`config.mk`:
```
export PLATFORM = ihp-sg13g2
export DESIGN_NAME = dct_pipe_sched
export DESIGN_NICKNAME = d
export VERILOG_FILES = /design/src/rtl/dct_sched_pkg.sv /design/src/rtl/dct_stage_slot.sv /design/src/rtl/dct_pipe_sched.sv
export SDC_FILE = /design/constraint.sdc
export NUM_CORES = 1
export LEC_CHECK = 0
export ABC_AREA = 1
export BUFFER_PORTS_ARGS = -buffer_cell sg13g2_buf_2
export CORE_ASPECT_RATIO = 1.25
export CORE_MARGIN = 20
export CORE_UTILIZATION = 35
export CTS_CLUSTER_SIZE = 8
export DETAILED_ROUTE_END_ITERATION = 10
export PLACE_DENSITY = 0.62
export SLEW_MARGIN = 20
export SYNTH_ARGS = -nofsm -noshare
export SYNTH_HDL_FRONTEND = slang
export SYNTH_SLANG_ARGS = --single-unit
```
`constraint.sdc`:
```
create_clock -name clk -period 1.5 [get_ports clk]
set_input_delay 0.15 -clock clk [delete_from_list [all_inputs] [get_ports clk]]
set_output_delay 0.15 -clock clk [all_outputs]
set_load 0.02 [all_outputs]
```
`src/rtl/dct_sched_pkg.sv`:
```
// dct_sched_pkg: shared stage-state encoding and sizing helpers for the DCT block scheduler
package dct_sched_pkg;
  typedef enum logic [1:0] {EMPTY, RUN, FULL} stage_t;
  localparam stage_t LOAD = RUN;
  localparam int ROWS_DEF = 8;
  function automatic int row_w(input int rows);
    return rows > 1 ? $clog2(rows) : 1;
  endfunction
endpackage

```
`src/rtl/dct_stage_slot.sv`:
```
// dct_stage_slot: one pipeline stage, a state register plus a row counter
module dct_stage_slot import dct_sched_pkg::*; #(
  parameter int ROWS = ROWS_DEF,
  parameter stage_t INIT = EMPTY,
  localparam int W = row_w(ROWS)
) (
  input  logic         clk,
  input  logic         reset,
  input  logic         start,
  input  logic         adv,
  input  logic         clear,
  output logic [1:0]   state,
  output logic [W-1:0] cnt,
  output logic         last
);
  assign last = cnt == W'(ROWS - 1);
  // a refill on the same edge as a release wins, which gives bubble-free handoff
  always_ff @(posedge clk) begin
    if (reset) begin
      state <= INIT;
      cnt   <= '0;
    end else begin
      state <= start ? RUN : clear ? EMPTY : (adv && last) ? FULL : state;
      cnt   <= start ? '0 : adv ? cnt + 1'b1 : cnt;
    end
  end
endmodule

```
`src/rtl/dct_pipe_sched.sv`:
```
// dct_pipe_sched: LOAD/XFER/DRAIN sequencing, bank ping-pong and block counting for the 2-D DCT
module dct_pipe_sched import dct_sched_pkg::*; #(
  parameter int ROWS = ROWS_DEF,
  parameter int BLK_W = 16
) (
  input  logic                    clk,
  input  logic                    reset,
  input  logic                    in_valid,
  output logic                    in_ready,
  output logic                    tp1_wr_en,
  output logic                    tp1_wr_bank,
  output logic                    tp1_rd_en,
  output logic                    dct2_dc,
  output logic                    tp2_wr_en,
  output logic                    tp2_wr_bank,
  output logic                    tp2_rd_en,
  output logic                    out_valid,
  input  logic                    out_ready,
  output logic [row_w(ROWS)-1:0]  out_row,
  output logic                    blk_done,
  output logic [BLK_W-1:0]        blk_cnt,
  output logic                    busy
);
  localparam int W = row_w(ROWS);
  logic [1:0] a_st, b_st, c_st;
  logic [W-1:0] a_cnt, b_cnt;
  logic a_last, b_last, c_last, ho_ab, ho_bc;
  assign in_ready  = a_st == LOAD;
  assign tp1_wr_en = in_valid && in_ready;
  assign tp1_rd_en = b_st == RUN;
  assign tp2_wr_en = tp1_rd_en;
  assign dct2_dc   = tp1_rd_en && b_cnt == '0;
  assign out_valid = c_st == RUN;
  assign tp2_rd_en = out_valid && out_ready;
  assign blk_done  = tp2_rd_en && c_last;
  assign ho_bc     = b_st == FULL && (c_st == EMPTY || blk_done);
  assign ho_ab     = a_st == FULL && (b_st == EMPTY || ho_bc);
  assign busy      = a_st == FULL || a_cnt != '0 || b_st != EMPTY || c_st != EMPTY;
  dct_stage_slot #(.ROWS(ROWS), .INIT(LOAD)) u_a (
    .clk, .reset, .start(ho_ab), .adv(tp1_wr_en), .clear(1'b0),
    .state(a_st), .cnt(a_cnt), .last(a_last)
  );
  dct_stage_slot #(.ROWS(ROWS), .INIT(EMPTY)) u_b (
    .clk, .reset, .start(ho_ab), .adv(tp1_rd_en), .clear(ho_bc),
    .state(b_st), .cnt(b_cnt), .last(b_last)
  );
  dct_stage_slot #(.ROWS(ROWS), .INIT(EMPTY)) u_c (
    .clk, .reset, .start(ho_bc), .adv(tp2_rd_en), .clear(blk_done),
    .state(c_st), .cnt(out_row), .last(c_last)
  );
  always_ff @(posedge clk) begin
    if (reset) begin
      tp1_wr_bank <= 1'b0;
      tp2_wr_bank <= 1'b0;
      blk_cnt     <= '0;
    end else begin
      tp1_wr_bank <= tp1_wr_bank ^ ho_ab;
      tp2_wr_bank <= tp2_wr_bank ^ ho_bc;
      blk_cnt     <= blk_cnt + BLK_W'(blk_done);
    end
  end
  // row counters only reach their last row while the stage is filling
  a_last_in_load: assert property (@(posedge clk) disable iff (reset) a_last |-> a_st == LOAD);
  b_last_in_run: assert property (@(posedge clk) disable iff (reset) b_last |-> b_st == RUN);
endmodule

```
== Yosys cells after proc, flatten, opt, wreduce, memory -nomap -nowiden ==
Index checks and enable logic that the tools add are counted.
Word-level totals
  register bits after elaboration: 32
  bits of input ports: 4
  output and inout bits: 30
  word-level logic and storage cells: 51
Cells by class
  $add $sub $neg: 4
  equal/unequal tests: 7
  mux-type cells: 5
  bitwise operators: 2
  reduce and logical (&&, ||, !) cells: 23
Operators by type and width (count)
  16-bit by 1-bit adder with 16-bit output: 1
  3-bit by 1-bit adder with 3-bit output (second input constant): 3
  3-bit equality test (second input constant): 3
  1-bit logical AND: 8
  3-bit nonzero test: 2
  1-bit logical OR: 5
  1-bit 2-to-1 mux: 5
  2-bit by 1-bit equality test with 1-bit output (second input constant): 2
  2-bit equality test (second input constant): 2
  2-bit logical NOT: 2
  2-bit nonzero test: 2
  2-bit OR reduction: 2
  3-bit logical NOT: 1
  3-bit OR reduction: 1
  1-bit XOR: 2

== Depth between registers and ports, before layout ==
Gate-level depths: netlist (run 1).
  depth in word-level cells: 7
  depth in mapped cells: 12
  gate-level depth less buffers: 12

== Hierarchy ==
Synthesis (run 1) repeated with hierarchy kept, for this count alone.
Second synthesis, totals
  cell total of the unflattened synthesis: 195
  area, all modules: 2982.9 um2
By module, submodules not included
  dct_pipe_sched: times used 1, cells an instance 112, area each 1642.0 um2, seq. area each 881.8 um2
  dct_stage_slot (u_b ...): times used 2, cells an instance 27, area each 442.7 um2, seq. area each 244.9 um2
  dct_stage_slot (u_a): times used 1, cells an instance 29, area each 455.4 um2, seq. area each 244.9 um2

== Worst setup path after synthesis (run 1) ==
OpenSTA, ideal clock, no wires.
  path type: reg-to-reg
  start: reg u_c.state[0]
  end: reg blk_cnt[15]
  library setup time: 0.119 ns
  data arrival time: 1.505 ns
  data required time: 1.381 ns
  path slack: -0.124 ns
  cell stages (with the launch flop): 12
  path buffers: 0
  period minus slack after synthesis: 1.624 ns
  path through: dfrbpq_1 -> nand2_2 -> nor2b_2 -> nand4_1 -> nor3_2 -> nand4_1 -> nor3_2 -> nand4_1 -> nor3_2 -> nand2_2 -> nand2b_2 -> nor2b_2
Between the ends
  cells in the longest elaborated chain, start to end: 3
RTL lines
  start: declaration: line dct_stage_slot.sv:12  | output logic [1:0] state,
  start signal: assignment: line dct_stage_slot.sv:23  | state <= start ? RUN : clear ? EMPTY : (adv && last) ? FULL : state;
  1-bit logical AND: line dct_pipe_sched.sv:34  | assign tp2_rd_en = out_valid && out_ready;
  1-bit logical AND: line dct_pipe_sched.sv:35  | assign blk_done = tp2_rd_en && c_last;
  16-bit by 1-bit adder with 16-bit output: line dct_pipe_sched.sv:59  | blk_cnt <= blk_cnt + BLK_W'(blk_done);
  end signal: assignment: line dct_pipe_sched.sv:59
  end: declaration: line dct_pipe_sched.sv:21  | output logic [BLK_W-1:0] blk_cnt,
No other way between the ends.
A chain may end at the register's enable or synchronous reset.

== Worst setup path after layout (run 1) ==
Same ends and word-level chain as after synthesis.

==> results.txt, run 1 <==
Summed over all nets, the half-perimeter wirelength after detailed placement is 3486 µm. After detailed routing, the average wire length per cell comes to 16.89 µm. The first global-routing pass estimated 7171 µm of wire. The count of unique library cells instantiated by Yosys is 18. Once placement finished, the instance area stood at 0.003251 mm². The final weighted congestion in routability-driven placement came out at 0.4778.

The overall global routing resource usage came out at 4.100%. The register bit total from synthesis came out at 32. The actual transition at the worst max-transition pin came out at 169.6 ps. Global routing used 10.41% of the available Metal2 tracks. The area used by multi-input combinational logic is 885.4 µm².

The number of max-fanout violations in the final report came out at 0. The normalized max-slew margin is 93.24%. The clock latency on the worst-skew pair is 220 ps. The part of the Yosys area used for sequential elements is 58.86%. dfrbpq_1 takes more of the synthesized area than any other cell. The total via count after detailed routing is 1203.

Buffers placed on the I/O ports in this run total 33. The number of warning messages in the yosys log came out at 1. The run finished with clean final reports. The utilization after layout came out at 46.96%. The number of antenna violations at the first check in global routing is 0. The largest family of logic cells by synthesized area is simple AND/OR/NAND/NOR gates. The max-slew violation count was 0. The wire length reported by the detailed router is 4407 µm.

CTS placed an instance of buf_4 at the clock tree root. The repair_antennas step left the layout with diodes totalling 0. The die outline width is 118.0 µm. The number of design rule violations left after detail routing came out at 0. The average instance area after synthesis is 15.58 µm². The placeable core region is 0.007348 mm². The arrival time reported for the critical path endpoint is 1580 ps. The share of synthesized cell area in and, or, nand and nor gates came out at 28.81%. The critical path is of the reg -> reg type.

Total power for the finished layout comes to 0.001676 W. The via count of the first global-routing pass was 1243. The static leakage is 252.1 nW. In this run the power density over the cells is 485.6 mW/mm². The share of synthesized area spent on multiplexers came out at 0%.

The CTS clock-pin slew for the worst setup and hold paths is 40 ps. The type of the most critical hold path is in -> reg. With fillers left out, the area of the finished cells amounts to 0.003451 mm².

Setup repair after global routing could not meet its margin everywhere. Entering global routing, the biggest net connects 9 pins. The maximum buffer depth of the clock tree came out at 2. The clock skew after layout came out at 3.896 ps.

The count of clock tree sinks is 32. In the global route stage, Metal4 resource usage came out at 0%. The number of instances in the synthesized netlist came out at 171. STA puts the critical path data required time at 1600 ps. The share of the synthesized area in the top cell type is 58.86%. The proportion of layout cells with a drive suffix above 1 came out at 20.69%. The highest ir drop seen on vdd came out at 8.712 mV. Setup violations remaining at the end of the flow were counted as 0. Of all nets on the critical path, the largest fanout is 4. The number of iterations in the first detailed-routing pass came out at 4.

The number of design-rule violations left by the first detailed-router iteration came out at 32. The worst setup path is captured at a flip-flop. The worst setup path is launched from a flip-flop.

Compared with the post-synthesis result, the final layout area differs by 29.56%. In this run the core area contains 25 standard-cell rows. TritonCTS built the clock tree. Counting the fill cells in the layout gives 463. The final period utilization is 98.23%. The detail route stage leaves a number of antenna-violating nets equal to 0. For this run the aggregate overflow at the end of global routing stands at 0. The Metal3 usage is 6.454%.

The maximum achievable frequency is 678.7 MHz. In this run the most used layer during global routing was Metal2. The hold violation count in the final report came out at 0. Ranked by total cell area, the synthesized netlist is headed by dfrbpq_1 (59%), nor2_1 (9.0%), nor3_1 (7.8%). The number of buffers created by CTS came out at 9. The I/O pin count came out at 34. The final net count came out at 260. The well tap count came out at 0. The initial standard-cell utilization of the core is 36.25%. The via count normalized by instance count is 4.609. The vertical die dimension came out at 137.5 µm. The area used by sequential logic in the layout came out at 0.001573 mm². The H-tree generated during clock tree synthesis spans 3 levels. The minimum clock period came out at 1473 ps. The complex-gate fraction of the synthesized area is 3.747%.

The max-capacitance violation count came out at 0. After synthesis the cells add up to 0.002664 mm². The area of the die came out at 0.01623 mm². The area share of xor/xnor cells in the synthesized design came out at 0.5450%.
==> path summary, 6_finish.rpt <==
check	cells after the start	from	endpoint	slack, ps
hold / removal	2	reset	u_c.state[0]	90
setup / recovery	11	u_c.state[0]	blk_cnt[15]	30
hold reg to reg	1	tp2_wr_bank	tp2_wr_bank	290
setup reg to reg	11	u_c.state[0]	blk_cnt[15]	30
==> metal layers <==
| layer | vias to the layer above | routed length (µm) |
|---|---|---|
| Metal5 | - | 0 |
| Metal4 | 0 | 27 |
| Metal3 | 8 | 1894 |
| Metal2 | 494 | 2485 |
| Metal1 | 701 | - |
==> through the flow <==
| stage | instances | TNS [ps] | setup slack (ps) | hold slack (ps) |
|---|---|---|---|---|
| finish | 261 | 0 | 26.62 | 86.55 |
| global route | 261 | -342.8 | -124.1 | 77.88 |
| CTS | 259 | -1.417 | -1.417 | 82.12 |
| detailed placement | 243 | -15.78 | -15.78 | 278.2 |
| global placement | 243 | 0 | 33.11 | 276.4 |
| floorplan | 202 | -123.8 | -81.90 | 283.2 |
==> worst max-delay path, cell delays in order, from the launching register on <==
cell and delay [ps]:
dfrbpq_2 200, nand2_2 50, nor2b_2 60, nand4_1 150
nor3_2 110, nand4_1 160, nor3_2 110, nand4_1 150
nor3_2 170, nand2_2 90, nand2b_2 30, nor2b_2 90
==> flip-flops by register name, indices dropped and copies added, names as in the netlist <==
| signal | count |
|---|---|
| tp2_wr_bank | 1 |
| u_b.cnt | 3 |
| u_c.cnt | 3 |
| u_a.cnt | 3 |
| u_b.state | 2 |
| u_a.state | 2 |
| blk_cnt | 16 |
| u_c.state | 1 |
| tp1_wr_bank | 1 |
==> cell families (layout without fill, tap and decap cells) <==
kind of cell / count (synthesis) / in the layout
and+or+nand+nor: 89 / 89
xor gates and xnor gates: 1 / 1
AOI/OAI and AO/OA: 11 / 11
other: 1 / 32
DFF: 32 / 32
buffers and inverters: 37 / 96
==> cell usage after synthesis <==
master,count
inv_1,34
nor2_1,33
dfrbpq_1,32
nor3_1,23
nand2_1,15
a21oi_1,6
o21ai_1,5
buf_1,3
nand4_1,3
nor2b_1,3
nor3_2,3
nand2_2,2
nand3_1,2
nor2b_2,2
nor4_1,2
nand2b_2,1
tiehi,1
xnor2_1,1
==> placed cells by master (no fill, tap or decap) <==
cell and instances:
buf_4 9, nor2_2 1, nor2_1 32, nand3_1 2
o21ai_1 5, a21oi_1 6, nand2b_2 1, nand2_1 15
nor3_1 23, tiehi 32, inv_1 34, nand4_1 3
nor2b_2 2, nand2_2 2, dfrbpq_1 29, nor2b_1 3
nor3_2 3, buf_2 33, xnor2_1 1, nor4_1 2
dfrbpq_2 3, buf_1 20
==> repair_timing <==
item                       CTS  global route
setup buffers                0             2
setup endpoints to repair    1             6
gates resized for setup      0             1
hold buffers                 0             0
==> final cells by class <==
| class | count | share of cell area, % |
|---|---|---|
| sequential | 32 | 45.58 |
| multi-input combinational | 101 | 25.66 |
| timing repair buffer | 46 | 11.41 |
| tie | 32 | 6.730 |
| inverter | 34 | 5.363 |
| clock buffer | 16 | 5.258 |
==> where the power goes <==
group | total (W) | internal (W) | switching (W)
combinational | 0.0000362 | 0.0000100 | 0.0000261
clock | 0.000484 | 0.000271 | 0.000212
sequential | 0.00116 | 0.00115 | 0.00000201
total | 0.00168 | 0.00144 | 0.000240
Note: power is estimated with default switching activity, not from simulation.
==> run 2, diff against run 1 <==
--- a/config.mk
+++ b/config.mk
@@ -5,14 +5,13 @@
 export SDC_FILE = /design/constraint.sdc
 export NUM_CORES = 1
 export LEC_CHECK = 0
-export ABC_AREA = 1
 export BUFFER_PORTS_ARGS = -buffer_cell sg13g2_buf_2
 export CORE_ASPECT_RATIO = 1.25
 export CORE_MARGIN = 20
 export CORE_UTILIZATION = 35
 export CTS_CLUSTER_SIZE = 8
 export DETAILED_ROUTE_END_ITERATION = 10
-export PLACE_DENSITY = 0.62
+export PLACE_DENSITY = 0.61
 export SLEW_MARGIN = 20
 export SYNTH_ARGS = -nofsm -noshare
 export SYNTH_HDL_FRONTEND = slang
==> run 2 against run 1 <==
Effect of this change: non-clock buffer count down 5; total power down 3.5%; via count increased by 6.8%.
==> results.txt, run 2 <==
The top cell type by total area after synthesis is dfrbpq_1 (unchanged). The average instance area after synthesis is 16.91 µm² (was 15.58 µm²). The count of clock tree sinks came to 32 (unchanged).

The count of cells resized by post-cts repair came out at 0 (unchanged). The final weighted congestion in routability-driven placement came out at 0.4884 (was 0.4778). The final net count came out at 252 (was 260). The number of iterations in the first detailed-routing pass is 4 (unchanged).

Commonest cells after routing, fill and taps aside: buf_2 (33), dfrbpq_1 (32), tiehi (32), nor2_1 (19), a21oi_1 (15) (was inv_1 (34), buf_2 (33), nor2_1 (32), tiehi (32), dfrbpq_1 (29)). The arrival time reported for the critical path endpoint is 1320 ps (was 1580 ps). The proportion of layout cells with a drive suffix above 1 is 17.07% (was 20.69%). The global-route wire length before repair is 7970 µm (was 7171 µm). The CTS H-tree depth is 3 (unchanged). The area growth from synthesis to final layout was 22.46% (was 29.56%). The actual transition at the worst max-transition pin was 226.9 ps (was 169.6 ps).

The number of antenna violations at the first check in global routing is 0 (unchanged). The largest family of logic cells by synthesized area is simple AND/OR/NAND/NOR gates (unchanged). The I/O pin count is 34 (unchanged). The area share of xor/xnor cells in the synthesized design was 7.985% (was 0.5450%). The count of unique library cells instantiated by Yosys came out at 23 (was 18). The utilization after layout was 44.67% (was 46.96%). The register bit total from synthesis is 32 (unchanged). The startpoint-to-endpoint class of the critical path was reg -> reg (unchanged). Outcome: finished clean (unchanged). The flip-flop count of the largest register after layout came out at 16 (unchanged).

The complex-gate fraction of the synthesized area is 9.732% (was 3.747%). The normalized max-slew margin came to 90.95% (was 93.24%). The clock skew after layout came out at 4.162 ps (was 3.896 ps).

The top fanout value on the critical path came out at 8 (was 4). The count of antenna diodes in the layout was 0 (unchanged). The max-slew violation count came to 0 (unchanged). The die outline width is 121.5 µm (was 118.0 µm).

The number of design-rule violations left by the first detailed-router iteration was 72 (was 32). The maximum achievable frequency is 818.7 MHz (was 678.7 MHz). The CTS clock-pin slew for the worst setup and hold paths came to 40 ps (about the same). The maximum buffer depth of the clock tree came out at 2 (unchanged). The type of the most critical hold path is in -> reg (unchanged). The root cell of the clock tree is buf_4 (unchanged). The post-CTS setup buffer count came to 0 (unchanged). The worst reg2reg path depth was 5 (was 11). The placeable core region was 0.007972 mm² (was 0.007348 mm²).

The post-detailed-route wirelength per cell was 20.11 µm (was 16.89 µm). The number of warning messages in the yosys log came out at 1 (unchanged). The share of synthesized cell area in and, or, nand and nor gates came to 24.20% (was 28.81%). The highest ir drop seen on vdd came out at 6.849 mV (was 8.712 mV). The TritonCTS clock tree was done (unchanged). The share of synthesized area spent on multiplexers was 0% (unchanged). The summed instance area of the synthesized netlist is 0.002908 mm² (was 0.002664 mm²). The sum of overflow across all layers after global routing is 0 (unchanged). The type of origin of the critical path is a flip-flop (unchanged). Top cells by area in the synthesized netlist: dfrbpq_1 (54%), xnor2_1 (6.0%), or3_1 (4.8%) (was dfrbpq_1 (59%), nor2_1 (9.0%), nor3_1 (7.8%)).

The critical path endpoint category is a flip-flop (unchanged). The well tap count came to 0 (unchanged). The Metal3 usage came to 6.102% (was 6.454%). The via count normalized by instance count came out at 5.224 (was 4.609). The number of hold buffers added after cts came out at 0 (unchanged). The final period utilization is 81.43% (was 98.23%). The maximum number of pins on one net before global-route repair is 9 (unchanged).

The total negative slack for setup checks is 0 ps (unchanged). Commonest cells post-synth: dfrbpq_1 (32), nor2_1 (19), a21oi_1 (15) (was inv_1 (34), nor2_1 (33), dfrbpq_1 (32)). The power density normalized to cell area came to 453.8 mW/mm² (was 485.6 mW/mm²). The max-capacitance violation count is 0 (unchanged). The residual antenna-violating net count after detailed routing is 0 (unchanged). The share of the synthesized area in the top cell type came to 53.90% (was 58.86%). The area of the die is 0.01725 mm² (was 0.01623 mm²). The register bank with the most flops is blk_cnt (unchanged).

The total via count after detailed routing is 1285 (was 1203). The vertical die dimension is 141.9 µm (was 137.5 µm). Setup repair after global routing missed its margin: false (was true). The worst hold path stage count is 2 (unchanged). The static leakage is 286.2 nW (was 252.1 nW).

The overall global routing resource usage came out at 4.431% (was 4.100%). The number of buffers created by CTS is 9 (unchanged). The clock latency on the worst-skew pair came to 220 ps (about the same). The initial standard-cell utilization of the core came out at 36.48% (was 36.25%). The final worst hold slack is 69.60 ps (was 86.55 ps).

The worst path required time is 1600 ps (about the same). The prevailing post-synth register cell was dfrbpq_1 (unchanged). The fraction of Metal4 tracks used by global routing came to 0% (unchanged). The part of the Yosys area used for sequential elements is 53.90% (was 58.86%). The wire length reported by the detailed router came out at 4947 µm (was 4407 µm).

The setup slack on the worst flop-to-flop path is 280 ps (was 30 ps). The HPWL reported at the end of detailed placement came out at 3825 µm (was 3486 µm). The number of design rule violations left after detail routing came to 0 (unchanged).

The leading cell type in the layout, fill and taps excluded was buf_2 (was inv_1). The via count of the first global-routing pass was 1288 (was 1243). The placement row count came to 26 (was 25).

The number of max-fanout violations in the final report is 0 (unchanged). The number of instances in the synthesized netlist came out at 172 (was 171). The most used routing layer in global routing is Metal2 (unchanged). The global routing Metal2 resource utilization is 12.35% (was 10.41%). The post-layout total power came out at 0.001616 W (was 0.001676 W). The hold violation count in the final report is 0 (unchanged).

The cell with the most instances after synthesis is dfrbpq_1 (was inv_1). The number of setup violations in the final report came to 0 (unchanged). The count of port buffers added during placement came out at 33 (unchanged). The minimum clock period is 1221 ps (was 1473 ps).
## run 2: changes by cell type in the layout (fill, tap and decap cells not counted), sizes merged, moves of 4 or more
cell,delta
buf,-12
nand2,-6
or3,+11
nor2,-14
o21ai,+7
nor3,-22
a21oi,+9
xor2,+4
inv,-24
and2,+5
xnor2,+11
nand3,+9
## run 2: cell families (layout without fill, tap and decap cells)
group                  Yosys count  after routing
AO/OA/AOI/OAI                   30             30
XOR/XNOR                        16             16
buffers and inverters           17             60
other                            1             32
flip-flops                      32             32
AND/OR/NAND/NOR                 76             76
## run 2: final timing paths
kind | from | endpoint
max | u_c.state[0] | blk_cnt[8]
min | reset | u_c.state[0]
max reg2reg | u_c.state[0] | blk_cnt[8]
min reg2reg | blk_cnt[15] | blk_cnt[15]
## run 2: cell type report
cell class / count / area [µm²]
Multi-Input combinational cell: 122 / 1219
Tie cell: 32 / 232.2
Clock buffer: 9 / 130.6
Inverter: 10 / 54.43
Fill cell: 498 / 4411
Timing Repair Buffer: 41 / 357.4
Sequential cell: 32 / 1568
## run 2: critical path, cell delays in order (launching register included)
cell and delay (ps):
dfrbpq_1 260, nand4_1 180, or3_1 260, buf_1 170, or3_1 160, a21oi_1 70
## run 2: layer usage
metal	share of wire (%)	up-vias	routed length [µm]
Metal1	-	730	-
Metal2	59	539	2932
Metal3	39	16	1939
Metal4	1.5	0	76
Metal5	0	-	0
## run 2: metrics by stage
stage / instance area [µm²] / instances / setup WS, ps
2_1_floorplan: 3133 / 203 / 352.3
3_3_place_gp: 3431 / 237 / 300.6
3_5_place_dp: 3431 / 237 / 290.2
4_1_cts: 3562 / 246 / 265.0
5_1_grt: 3562 / 246 / 154.7
6_report: 3562 / 246 / 278.6
## run 2: report_power, final
| part | total, W | switching (W) | internal (W) |
|---|---|---|---|
| clock network | 0.000417 | 0.000198 | 0.000219 |
| registers | 0.00116 | 0.00000345 | 0.00116 |
| logic | 0.0000399 | 0.0000274 | 0.0000125 |
